`config.mk`:
```
export PLATFORM = ihp-sg13g2
export DESIGN_NAME = fabric_unmap_tag
export DESIGN_NICKNAME = d
export VERILOG_FILES = /design/src/rtl/fabric_unmap_tag.sv
export SDC_FILE = /design/constraint.sdc
export NUM_CORES = 1
export LEC_CHECK = 0
export BUFFER_PORTS_ARGS = -buffer_cell sg13g2_buf_1
export CAP_MARGIN = 10
export CORE_UTILIZATION = 32
export CTS_BUF_LIST = sg13g2_buf_8 sg13g2_buf_16
export CTS_CLUSTER_DIAMETER = 200
export DETAILED_ROUTE_END_ITERATION = 8
export SLEW_MARGIN = 30
export SYNTH_ARGS = -nofsm -noshare
export SYNTH_HDL_FRONTEND = slang
export SYNTH_SLANG_ARGS = --single-unit
```
`constraint.sdc`:
```
create_clock -name clk -period 2.1 [get_ports clk]
set_clock_uncertainty 0.15 [all_clocks]
set_input_delay 0.525 -clock clk [delete_from_list [all_inputs] [get_ports clk]]
set_output_delay 0.525 -clock clk [all_outputs]
set_load 0.01 [all_outputs]
```
`src/rtl/fabric_unmap_tag.sv`:
```
// fabric_unmap_tag: restores a wide tag from a narrowed one via reverse CAM
// lookup of the packed {valid, src_tag, dst_tag} table; output through a
// 2-entry skid buffer (latency 1, full rate).
// Ports: clk, rst_n (async, active low); in_valid/in_ready/in_data
// {narrow tag, value}; out_valid/out_ready/out_data {wide tag, value};
// cfg_data packed table; error_valid/error_code sticky first error;
// drop_count saturating count of unmatched tokens.
module fabric_unmap_tag #(
    parameter int DATA_WIDTH       = 32,
    parameter int NARROW_TAG_WIDTH = 2,
    parameter int WIDE_TAG_WIDTH   = 4,
    parameter int TABLE_SIZE       = 4,
    localparam int ENTRY_WIDTH     = 1 + WIDE_TAG_WIDTH + NARROW_TAG_WIDTH,
    localparam int CONFIG_WIDTH    = TABLE_SIZE * ENTRY_WIDTH
) (
    input  logic                                 clk,
    input  logic                                 rst_n,
    input  logic                                 in_valid,
    output logic                                 in_ready,
    input  logic [DATA_WIDTH+NARROW_TAG_WIDTH-1:0] in_data,
    output logic                                 out_valid,
    input  logic                                 out_ready,
    output logic [DATA_WIDTH+WIDE_TAG_WIDTH-1:0] out_data,
    input  logic [CONFIG_WIDTH-1:0]              cfg_data,
    output logic                                 error_valid,
    output logic [15:0]                          error_code,
    output logic [15:0]                          drop_count
);

    localparam logic [15:0] CFG_UNMAP_TAG_DUP_TAG = 16'h0C01;
    localparam logic [15:0] RT_UNMAP_TAG_NO_MATCH = 16'h0C02;

    localparam int NW = NARROW_TAG_WIDTH;
    localparam int WW = WIDE_TAG_WIDTH;
    localparam int OW = DATA_WIDTH + WIDE_TAG_WIDTH;

    if (DATA_WIDTH < 1) begin : g_chk_dw
        $fatal(1, "COMP_UNMAP_TAG_DATA_WIDTH");
    end
    if (NARROW_TAG_WIDTH < 1) begin : g_chk_nw
        $fatal(1, "COMP_UNMAP_TAG_NARROW_TAG_WIDTH");
    end
    if (WIDE_TAG_WIDTH < 1) begin : g_chk_ww
        $fatal(1, "COMP_UNMAP_TAG_WIDE_TAG_WIDTH");
    end
    if (TABLE_SIZE < 1) begin : g_chk_ts
        $fatal(1, "COMP_UNMAP_TAG_TABLE_SIZE");
    end

    logic          w_ent_v   [TABLE_SIZE];
    logic [WW-1:0] w_ent_src [TABLE_SIZE];
    logic [NW-1:0] w_ent_dst [TABLE_SIZE];

    for (genvar g = 0; g < TABLE_SIZE; g++) begin : g_ent
        assign w_ent_v[g]   = cfg_data[g*ENTRY_WIDTH + ENTRY_WIDTH - 1];
        assign w_ent_src[g] = cfg_data[g*ENTRY_WIDTH + NW +: WW];
        assign w_ent_dst[g] = cfg_data[g*ENTRY_WIDTH +: NW];
    end

    logic [NW-1:0]         w_in_tag;
    logic [DATA_WIDTH-1:0] w_in_val;
    logic                  w_hit;
    logic [WW-1:0]         w_src;
    logic                  w_dup;

    assign w_in_tag = in_data[DATA_WIDTH +: NW];
    assign w_in_val = in_data[DATA_WIDTH-1:0];

    // Scan downwards so the lowest matching index is the last writer.
    always_comb begin
        w_hit = 1'b0;
        w_src = '0;
        for (int i = TABLE_SIZE - 1; i >= 0; i--) begin
            if (w_ent_v[i] && (w_ent_dst[i] == w_in_tag)) begin
                w_hit = 1'b1;
                w_src = w_ent_src[i];
            end
        end
    end

    always_comb begin
        w_dup = 1'b0;
        for (int i = 0; i < TABLE_SIZE; i++) begin
            for (int j = i + 1; j < TABLE_SIZE; j++) begin
                if (w_ent_v[i] && w_ent_v[j] &&
                    (w_ent_dst[i] == w_ent_dst[j]))
                    w_dup = 1'b1;
            end
        end
    end

    logic          r_m_valid;
    logic [OW-1:0] r_m_data;
    logic          r_s_valid;
    logic [OW-1:0] r_s_data;
    logic          r_err_valid;
    logic [15:0]   r_err_code;
    logic [15:0]   r_drop_cnt;

    logic          w_acc;
    logic          w_fire;
    logic          w_push;
    logic          w_drop;
    logic [OW-1:0] w_new;

    // Ready depends only on skid occupancy, never on out_ready.
    assign in_ready = !r_s_valid;
    assign w_acc    = in_valid && in_ready;
    assign w_fire   = r_m_valid && out_ready;
    assign w_push   = w_acc && w_hit;
    assign w_drop   = w_acc && !w_hit;
    assign w_new    = {w_src, w_in_val};

    // An accept implies the skid is empty, so the push below never
    // collides with an S->M transfer in the same cycle.
    always_ff @(posedge clk or negedge rst_n) begin
        if (!rst_n) begin
            r_m_valid <= 1'b0;
            r_m_data  <= '0;
            r_s_valid <= 1'b0;
            r_s_data  <= '0;
        end else begin
            if (w_fire) begin
                if (r_s_valid) begin
                    r_m_data  <= r_s_data;
                    r_s_valid <= 1'b0;
                end else begin
                    r_m_valid <= 1'b0;
                end
            end
            if (w_push) begin
                if (!r_m_valid || w_fire) begin
                    r_m_valid <= 1'b1;
                    r_m_data  <= w_new;
                end else begin
                    r_s_valid <= 1'b1;
                    r_s_data  <= w_new;
                end
            end
        end
    end

    always_ff @(posedge clk or negedge rst_n) begin
        if (!rst_n) begin
            r_err_valid <= 1'b0;
            r_err_code  <= '0;
            r_drop_cnt  <= '0;
        end else begin
            if (w_drop && (r_drop_cnt != 16'hFFFF))
                r_drop_cnt <= r_drop_cnt + 16'd1;
            if (!r_err_valid) begin
                if (w_dup) begin
                    r_err_valid <= 1'b1;
                    r_err_code  <= CFG_UNMAP_TAG_DUP_TAG;
                end else if (w_drop) begin
                    r_err_valid <= 1'b1;
                    r_err_code  <= RT_UNMAP_TAG_NO_MATCH;
                end
            end
        end
    end

    assign out_valid   = r_m_valid;
    assign out_data    = r_m_data;
    assign error_valid = r_err_valid;
    assign error_code  = r_err_code;
    assign drop_count  = r_drop_cnt;

endmodule

```
* After elaboration in Yosys (flattened, before gate mapping)
Index checks and enable logic that the tools add are counted.
** Word-level totals
- Output and inout bits :: 71
- Logic and storage cells :: 79
- Bits in registers :: 107
- Memories kept :: 0
- Bits in read-only memories :: 0
- Memory bits (writable) :: 0
- Bits in latches :: 0
** Operators by class
- Muxes and demuxes :: 30
- Equal/unequal tests :: 11
- Multiply operators :: 0
- Divide/modulo/power cells :: 0
- Order comparisons :: 0
- Shift operators :: 0
- Add/sub/neg operators :: 1
- Bitwise operators :: 2
- Reductions and logical operators :: 28
** Operator list (count)
- $mux W36 :: 4
- $mux W16 :: 2
- $logic_and A1 B1 Y1 :: 21
- $eq A2 B2 Y1 :: 10
- $mux W1 :: 20
- $add A16 B1 Y16 const B :: 1
- $mux W4 :: 4
- $ne A16 B16 Y1 const B :: 1
- $reduce_and A2 Y1 :: 2
- $logic_not A1 Y1 :: 3
- $not A1 Y1 :: 2
- $reduce_bool A2 Y1 :: 1
- $logic_or A1 B1 Y1 :: 1

* Depth between registers and ports, before layout
Gate-level depths: netlist (run 1).
- Word-level depth :: 11
- Mapped depth :: 10
- Mapped depth without buffers :: 5

* Least setup slack after synthesis (run 1)
Ideal clock, no wire load.
- Kind :: input to register
- Start :: input port cfg_data[20]
- End :: register r_s_data[32]
- Path buffers :: 5
- Setup slack :: 0.326 ns
- Arrival time :: 1.502 ns
- Required time :: 1.828 ns
- Library setup time :: 0.122 ns
- Stages :: 10
- Path through :: buf_4 -> inv_1 -> or3_1 -> buf_8 -> nand4_1 -> buf_4 -> and3_2 -> buf_16 -> buf_16 -> mux2_1
** Between the ends
- Longest elaborated chain between the ends :: 6
- Elaborated cells between the ends (all ways) :: 9
- Classes of those cells :: 6 x mux; 3 x reduce/logical
** RTL lines
- start, declared :: line 24 : input logic [CONFIG_WIDTH-1:0] cfg_data,
- $logic_and A1 B1 Y1 * :: line 74 : if (w_ent_v[i] && (w_ent_dst[i] == w_in_tag)) begin
- $mux W1 (3 in series) :: line 74
- $logic_and A1 B1 Y1 :: line 110 : assign w_push = w_acc && w_hit;
- $reduce_and A2 Y1 (no source line)
- end signal, assigned :: line 137 : r_s_data <= w_new;
- end, declared :: line 95 : logic [OW-1:0] r_s_data;
Every way passes the cells marked *; elsewhere a longest branch is shown, timed or not.
A chain may end at the register's enable or synchronous reset.

* Worst setup path in the final report (run 1)
- Start :: input port cfg_data[22]
- End :: register r_s_data[31]
** Between the ends
- Longest elaborated chain between the ends :: 8
** RTL lines (line)
- $eq A2 B2 Y1 :: 74
- $logic_and A1 B1 Y1 :: 74
- $mux W1 (4 in series) :: 74
- $logic_and A1 B1 Y1 :: 110
- $reduce_and A2 Y1 (no source line)
Every way passes these cells.

==> results of run 1 <==
[cell families (layout without fill, tap and decap cells)]
family / Yosys count / in the layout / share of synthesized area (%)
mux: 47 / 47 / 9.71
flops: 94 / 94 / 52.5
compound gates: 83 / 83 / 10.3
xor+xnor: 32 / 32 / 5.29
simple gates: 145 / 145 / 14.9
buf+inv: 50 / 207 / 7.28
other cells: 1 / 12 / 0.0827
[cells in the final DEF (no fill, tap or decap), drive strengths merged, types with 5 or more instances in the layout]
cell	Yosys	routed
nor2	5	5
nand2	78	78
dfrbpq	94	94
buf	44	199
xor2	9	9
nor3	7	7
a21o	33	33
and2	6	6
o21ai	41	41
and3	5	5
and4	9	9
mux2	47	47
xnor2	23	23
nand3	10	10
tielo	1	12
nand2b	5	5
nand4	12	12
inv	6	8
[layer usage]
layer / up-vias / routed length [um]
Metal3: 71 / 8080
Metal2: 1672 / 9600
Metal4: 0 / 365
Metal1: 1946 / -
Metal5: - / 0
[sequential cells by signal, indices dropped and copies added, names as in the netlist]
signal,count
error_code,3
r_s_valid,1
error_valid,1
out_data,36
drop_count,16
out_valid,1
r_s_data,36
[worst paths after layout]
path | endpoint | slack [ns] | cells after the start
min in group asynchronous | drop_count[2] | 0.44 | 1
setup / recovery | r_s_data[31] | 0.35 | 8
max in group asynchronous | out_data[11] | 0.85 | 3
hold / removal | drop_count[3] | 0.14 | 1
hold reg to reg | drop_count[3] | 0.14 | 1
setup reg to reg | drop_count[9] | 0.55 | 5
[final cells by class]
type	instances	share of cell area [%]
clock buffer	17	7.18
clock inverter	2	0.104
inverter	6	0.313
multi-input combinational	307	33.8
sequential	94	44.1
tie	12	0.835
timing repair buffer	182	13.6
[worst max-delay path, delay by kind of cell]
kind,cells,cell delay (ns)
and+or+nand+nor,3,0.51
buffers and inverters,3,0.33
xor gates and xnor gates,1,0.23
muxes,1,0.17
[cells in the mapped netlist (all sizes together)]
cell type | n | area share [%]
dfrbpq | 94 | 52
nand2 | 78 | 6.4
mux2 | 47 | 9.7
buf | 44 | 6.9
o21ai | 41 | 4.2
a21o | 33 | 4.8
xnor2 | 23 | 3.8
nand4 | 12 | 1.5
nand3 | 10 | 1.0
and4 | 9 | 1.5
xor2 | 9 | 1.5
nor3 | 7 | 1.1
and2 | 6 | 0.62
inv | 6 | 0.37
and3 | 5 | 0.72
nand2b | 5 | 0.52
nor2 | 5 | 0.41
a21oi | 4 | 0.48
a221oi | 4 | 0.66
nor4 | 3 | 0.50
nor2b | 2 | 0.21
a22oi | 1 | 0.12
or2 | 1 | 0.10
or3 | 1 | 0.14
or4 | 1 | 0.17
tielo | 1 | 0.083
[where the power goes]
group	internal [mW]	switching [mW]	total, mW
logic	0.629	0.607	1.24
clock network	1.14	0.531	1.67
registers	3.39	0.243	3.63
==> results.json, run 1 <==
{
  "tap_cells": 0,
  "num_io_pins": 137,
  "synthesis.area_um2": 8780,
  "io_buffers": 124,
  "antenna_found_initial": 0,
  "path_cells": "buf_1 > xnor2_1 > nand3_1 > nand4_1 > and3_2 > buf_8 > buf_1 > mux2_1",
  "cpMostUsedCell": "buf_1",
  "die-area_um2": 40300,
  "final_cell_area_um2": 10400,
  "timing.max_cap.violations": 0,
  "track_usage_pct": 6.11,
  "postCtsSetupRepairBufs": 0,
  "hold-worst-slack_ns": 0.136,
  "regArea_um2": 4600,
  "grt_pass1_wl_mm": 27.8,
  "final_cells": 620,
  "min_period_ns": 1.75,
  "worstSetupStartpoint": "cfg_data[22]",
  "finalPower_mw": 6.54,
  "worstPathRequired_ns": 2.12,
  "final_util_pct": 38.9,
  "max_freq_ghz": 0.572,
  "worst_pin_slew_ns": 0.249,
  "numPlacedInstances": 601,
  "drt_iter0_drc": 216,
  "grt_pass1_vias": 3999,
  "cts_resized": 0,
  "dp_slack_ns": 0.0298,
  "floorplan.initialDensity_pct": 32.7,
  "area_growth_pct": 18.9,
  "worstHoldStart": "drop_count[3]",
  "yosysSeqAreaShare_pct": 52.5,
  "power.density_nw_per_um2": 627,
  "drtAntennaViolNets": 0,
  "first_pass_iters": 4,
  "slew_headroom_pct": 90.0,
  "multi_input_area_um2": 3530,
  "cp-end-kind": "register",
  "cp.arrival_ns": 1.77,
  "status": "finished with violations",
  "core-area_um2": 26800,
  "synth_seq_cells": 94,
  "grt_max_degree": 17,
  "detail_route.wl_per_cell_um": 29.1,
  "drc_errors": 0,
  "drv_slew": 0,
  "cp-start-kind": "input port",
  "r2r-start": "drop_count[0]",
  "rsz0062_at_grt": "false",
  "fill_cells": 1660,
  "hold_viol": 0,
  "cts_root_buffer": "buf_8",
  "cellLeakagePower_nw": 1090,
  "slowest_delay_ns": 0.24,
  "use_metal4_pct": 0.122,
  "vias_per_cell": 5.95,
  "grt_util_metal2_pct": 15.1,
  "cts_buffer_depth": 2,
  "metal3_usage_pct": 9.76,
  "clkSinkCount": 94,
  "gr-max-usage-layer": "Metal2",
  "netlist_instances": 452,
  "place_congestion": 0.593,
  "yosysWarnings": 1,
  "peakVddDrop_v": 0.00701,
  "dieWidth_um": 201,
  "clkTransAtPathRegs_ns": 0.03,
  "htree_levels": 4,
  "die_h_um": 201,
  "violations": "fanout limit",
  "cp_slowest_cell": "and3_2",
  "dpl.hpwl_mm": 14.7,
  "post-route-period-util_pct": 83.3,
  "drive_gt1_share_pct": 6.45,
  "setup_ws_ns": 0.351,
  "grt.overflow.total": 0,
  "final_net_count": 686,
  "cts_tree": "done",
  "drv_fanout": 1,
  "vias": 3689,
  "clkLatencyLatePin_ns": 0.29,
  "cts_hold_buf": 0,
  "diodes": 0,
  "cp_max_fo": 8,
  "hold_class": "reg -> reg",
  "yosysUniqueCellTypes": 34,
  "postSynthAreaPerCell_um2": 19.4,
  "tns_ns": 0,
  "rows": 43,
  "worstSetupPathType": "in -> reg",
  "totalWireLength_mm": 18.0,
  "numCtsBuffers": 17,
  "dpl-instance-area_um2": 9670,
  "setup_viol": 0
}
Note: power is estimated with default switching activity, not from simulation.
==> run 2: changes to the inputs <==
--- a/config.mk
+++ b/config.mk
@@ -5,6 +5,7 @@
 export SDC_FILE = /design/constraint.sdc
 export NUM_CORES = 1
 export LEC_CHECK = 0
+export ABC_AREA = 1
 export BUFFER_PORTS_ARGS = -buffer_cell sg13g2_buf_1
 export CAP_MARGIN = 10
 export CORE_UTILIZATION = 32
==> constraint.sdc (replaced) <==
create_clock -name clk -period 1.46 [get_ports clk]
set_clock_uncertainty 0.15 [all_clocks]
set_input_delay 0.365 -clock clk [delete_from_list [all_inputs] [get_ports clk]]
set_output_delay 0.365 -clock clk [all_outputs]
set_load 0.01 [all_outputs]
==> run 2 against run 1 <==
Global-route usage increased by 0.50 points. The run ends with fanout limit, setup timing unresolved. Sequential power increased by 43%. Critical path depth increased by 3. Worst hold slack got worse by 0.024 ns. Highest routed layer unchanged. Core utilization increased by 4.6 points. Clock power increased by 49%. Non-clock buffer count increased by 51. Design area increased by 6.0%. Sequential share of layout area decreased by 2.5 points. Synthesized cell count increased by 3.8%. Die area decreased by 5.0%. Critical endpoint is now out_data[34].
==> results.json, run 2 <==
{
  "status": "finished with violations",
  "violations": "fanout limit, setup timing",
  "numPlacedInstances": 672,
  "tap_cells": 0,
  "cp-start-kind": "input port",
  "clkTransAtPathRegs_ns": 0.03,
  "worstSetupStartpoint": "in_data[33]",
  "clkSinkCount": 94,
  "grt_pass1_vias": 4195,
  "postSynthAreaPerCell_um2": 17.6,
  "track_usage_pct": 6.61,
  "die-area_um2": 38300,
  "worstReg2RegEnd": "drop_count[4]",
  "final_common_cell": "buf_1",
  "final_net_count": 763,
  "dpl-instance-area_um2": 10100,
  "pwr-share-seq_pct": 54.2,
  "dieWidth_um": 196,
  "synth_area_leader_cell": "dfrbpq_1",
  "p_sw_mw": 2.12,
  "worstHoldStart": "in_data[17]",
  "synth_seq_cells": 94,
  "grt_max_degree": 17,
  "combPwrFrac_pct": 19.9,
  "min_to": "r_s_data[17]",
  "clkLatencyLatePin_ns": 0.30,
  "hold_class": "in -> reg",
  "place_congestion": 0.523,
  "reg2regPathDepth": 13,
  "finalPower_mw": 9.61,
  "detail_route.wl_per_cell_um": 26.0,
  "drv_slew": 0,
  "r2r-start": "drop_count[1]",
  "synth_ff_type": "dfrbpq_1",
  "grt.overflow.total": 0,
  "cts_buffer_depth": 2,
  "final_cells": 709,
  "htree_levels": 4,
  "internal_power_mw": 7.48,
  "yosysWarnings": 1,
  "antenna_found_initial": 0,
  "cts_tree": "done",
  "cp_slowest_cell": "o21ai_1",
  "cp_max_fo": 8,
  "drt_iter0_drc": 165,
  "cts_root_buffer": "buf_8",
  "min_period_ns": 1.57,
  "drive_gt1_share_pct": 15.5,
  "post-route-period-util_pct": 107,
  "totalWireLength_mm": 18.4,
  "drtAntennaViolNets": 0,
  "setup_ws_ns": -0.107,
  "rsz0062_at_grt": "true",
  "swShare_pct": 22.1,
  "hold_viol": 0,
  "pwr-share-clk_pct": 25.9,
  "num_io_pins": 137,
  "timing.max_cap.violations": 0,
  "tns_ns": -6.36,
  "power.density_nw_per_um2": 868,
  "diodes": 0,
  "rows": 42,
  "drc_errors": 0,
  "floorplan.initialDensity_pct": 32.4,
  "final_cell_area_um2": 11100,
  "worstHoldPathCells": 2,
  "r2r_setup_slack_ns": -0.09,
  "vias": 3906,
  "area_growth_pct": 34.1,
  "dp_slack_ns": -0.440,
  "die_h_um": 196,
  "path_cells": "buf_1 > nand2b_1 > nand3_1 > nor2_2 > nor2_2 > nand3_1 > nand2_1 > o21ai_1 > buf_8 > buf_1 > o21ai_1",
  "slew_headroom_pct": 91.1,
  "dpl.hpwl_mm": 14.8,
  "grt_pass1_wl_mm": 28.9,
  "drv_fanout": 1,
  "synth_most_common_cell": "dfrbpq_1",
  "setup_viol": 84,
  "slowest_delay_ns": 0.21,
  "synthTopCellsByArea": "dfrbpq_1, mux2_1, o21ai_1, a22oi_1, inv_1",
  "synth_top_area_share_pct": 55.8,
  "worstPathRequired_ns": 1.48,
  "yosys-top-cells-count": "dfrbpq_1, inv_1, o21ai_1",
  "cp-end-kind": "register",
  "yosysSeqAreaShare_pct": 55.8,
  "worst_pin_slew_ns": 0.222,
  "first_pass_iters": 5,
  "netlist_instances": 469,
  "final_cell_mix": "buf_1, dfrbpq_1, inv_1, o21ai_1, a22oi_1",
  "io_buffers": 124,
  "worstSetupPathType": "in -> reg",
  "max_freq_ghz": 0.638,
  "numCtsBuffers": 17,
  "core-area_um2": 25500,
  "peakVddDrop_v": 0.0126,
  "vias_per_cell": 5.51,
  "cellLeakagePower_nw": 971,
  "cp.arrival_ns": 1.59,
  "synthesis.area_um2": 8250,
  "fill_cells": 1555,
  "yosysUniqueCellTypes": 26
}
-- run 2: metrics by stage --
| step | util (%) | hold slack (ns) |
|---|---|---|
| 3_3_place_gp | 39.7 | 0.136 |
| 5_1_grt | 43.5 | 0.0586 |
| 6_report | 43.5 | 0.111 |
| 2_1_floorplan | - | 0.128 |
| 3_5_place_dp | 39.7 | 0.138 |
| 4_1_cts | 43.3 | 0.0966 |
-- run 2: worst max-delay path, delay by kind of cell --
kind                   cells  cell delay [ns]
AO/OA/AOI/OAI              2             0.28
buffers and inverters      3             0.36
AND/OR/NAND/NOR            6             0.58
-- run 2: how the worst max path moves through the flow --
stage                                to  cells past startpoint
after global placement     out_data[17]                     12
after global routing      drop_count[6]                     13
final                      out_data[34]                     11
after CTS                 drop_count[2]                     13
after floorplan           drop_count[4]                     12
after detailed placement   out_data[30]                     12
-- run 2: layer usage --
| layer | routed length (um) | global-route usage (%) | vias up |
|---|---|---|---|
| Metal5 | 0 | 0 | - |
| Metal1 | - | - | 2095 |
| Metal2 | 10500 | 17.4 | 1754 |
| Metal4 | 317 | 0.0811 | 0 |
| Metal3 | 7620 | 9.81 | 57 |
-- run 2: logic make-up (layout without fill, tap and decap cells) --
family	count (synthesis)	after routing	share of synthesized area (%)
AO/OA/AOI/OAI	94	94	11.2
XOR/XNOR	22	22	3.87
buffers and inverters	98	327	7.78
flip-flops	94	94	55.8
multiplexers	35	35	7.70
other	1	12	0.0880
AND/OR/NAND/NOR	125	125	13.6
-- run 2: final cells by class --
cell class	instances	area (um2)	area share [%]
inverter	63	350	3.17
sequential	94	4610	41.7
multi-input combinational	276	3050	27.6
clock buffer	17	749	6.77
clock inverter	14	76.2	0.689
tie	12	87.1	0.787
timing repair buffer	233	2140	19.3
-- run 2: repair_timing --
action                                  in CTS  in global routing
resized for setup                            8                 11
setup buffers                                5                  2
hold buffers                                 0                  0
endpoints found under the hold margin        0                  0
endpoints found under the setup margin      85                 93
pin swaps                                    3                  3
-- run 2: power groups by stage --
stage / registers, mW / logic (mW) / clock network, mW
after CTS: 5.22 / 1.94 / 2.53
after floorplan: 5.29 / 0.915 / 0
final: 5.20 / 1.91 / 2.49
after detailed placement: 5.23 / 1.92 / 0
after global routing: 5.29 / 2.11 / 2.64
after global placement: 5.21 / 1.85 / 0
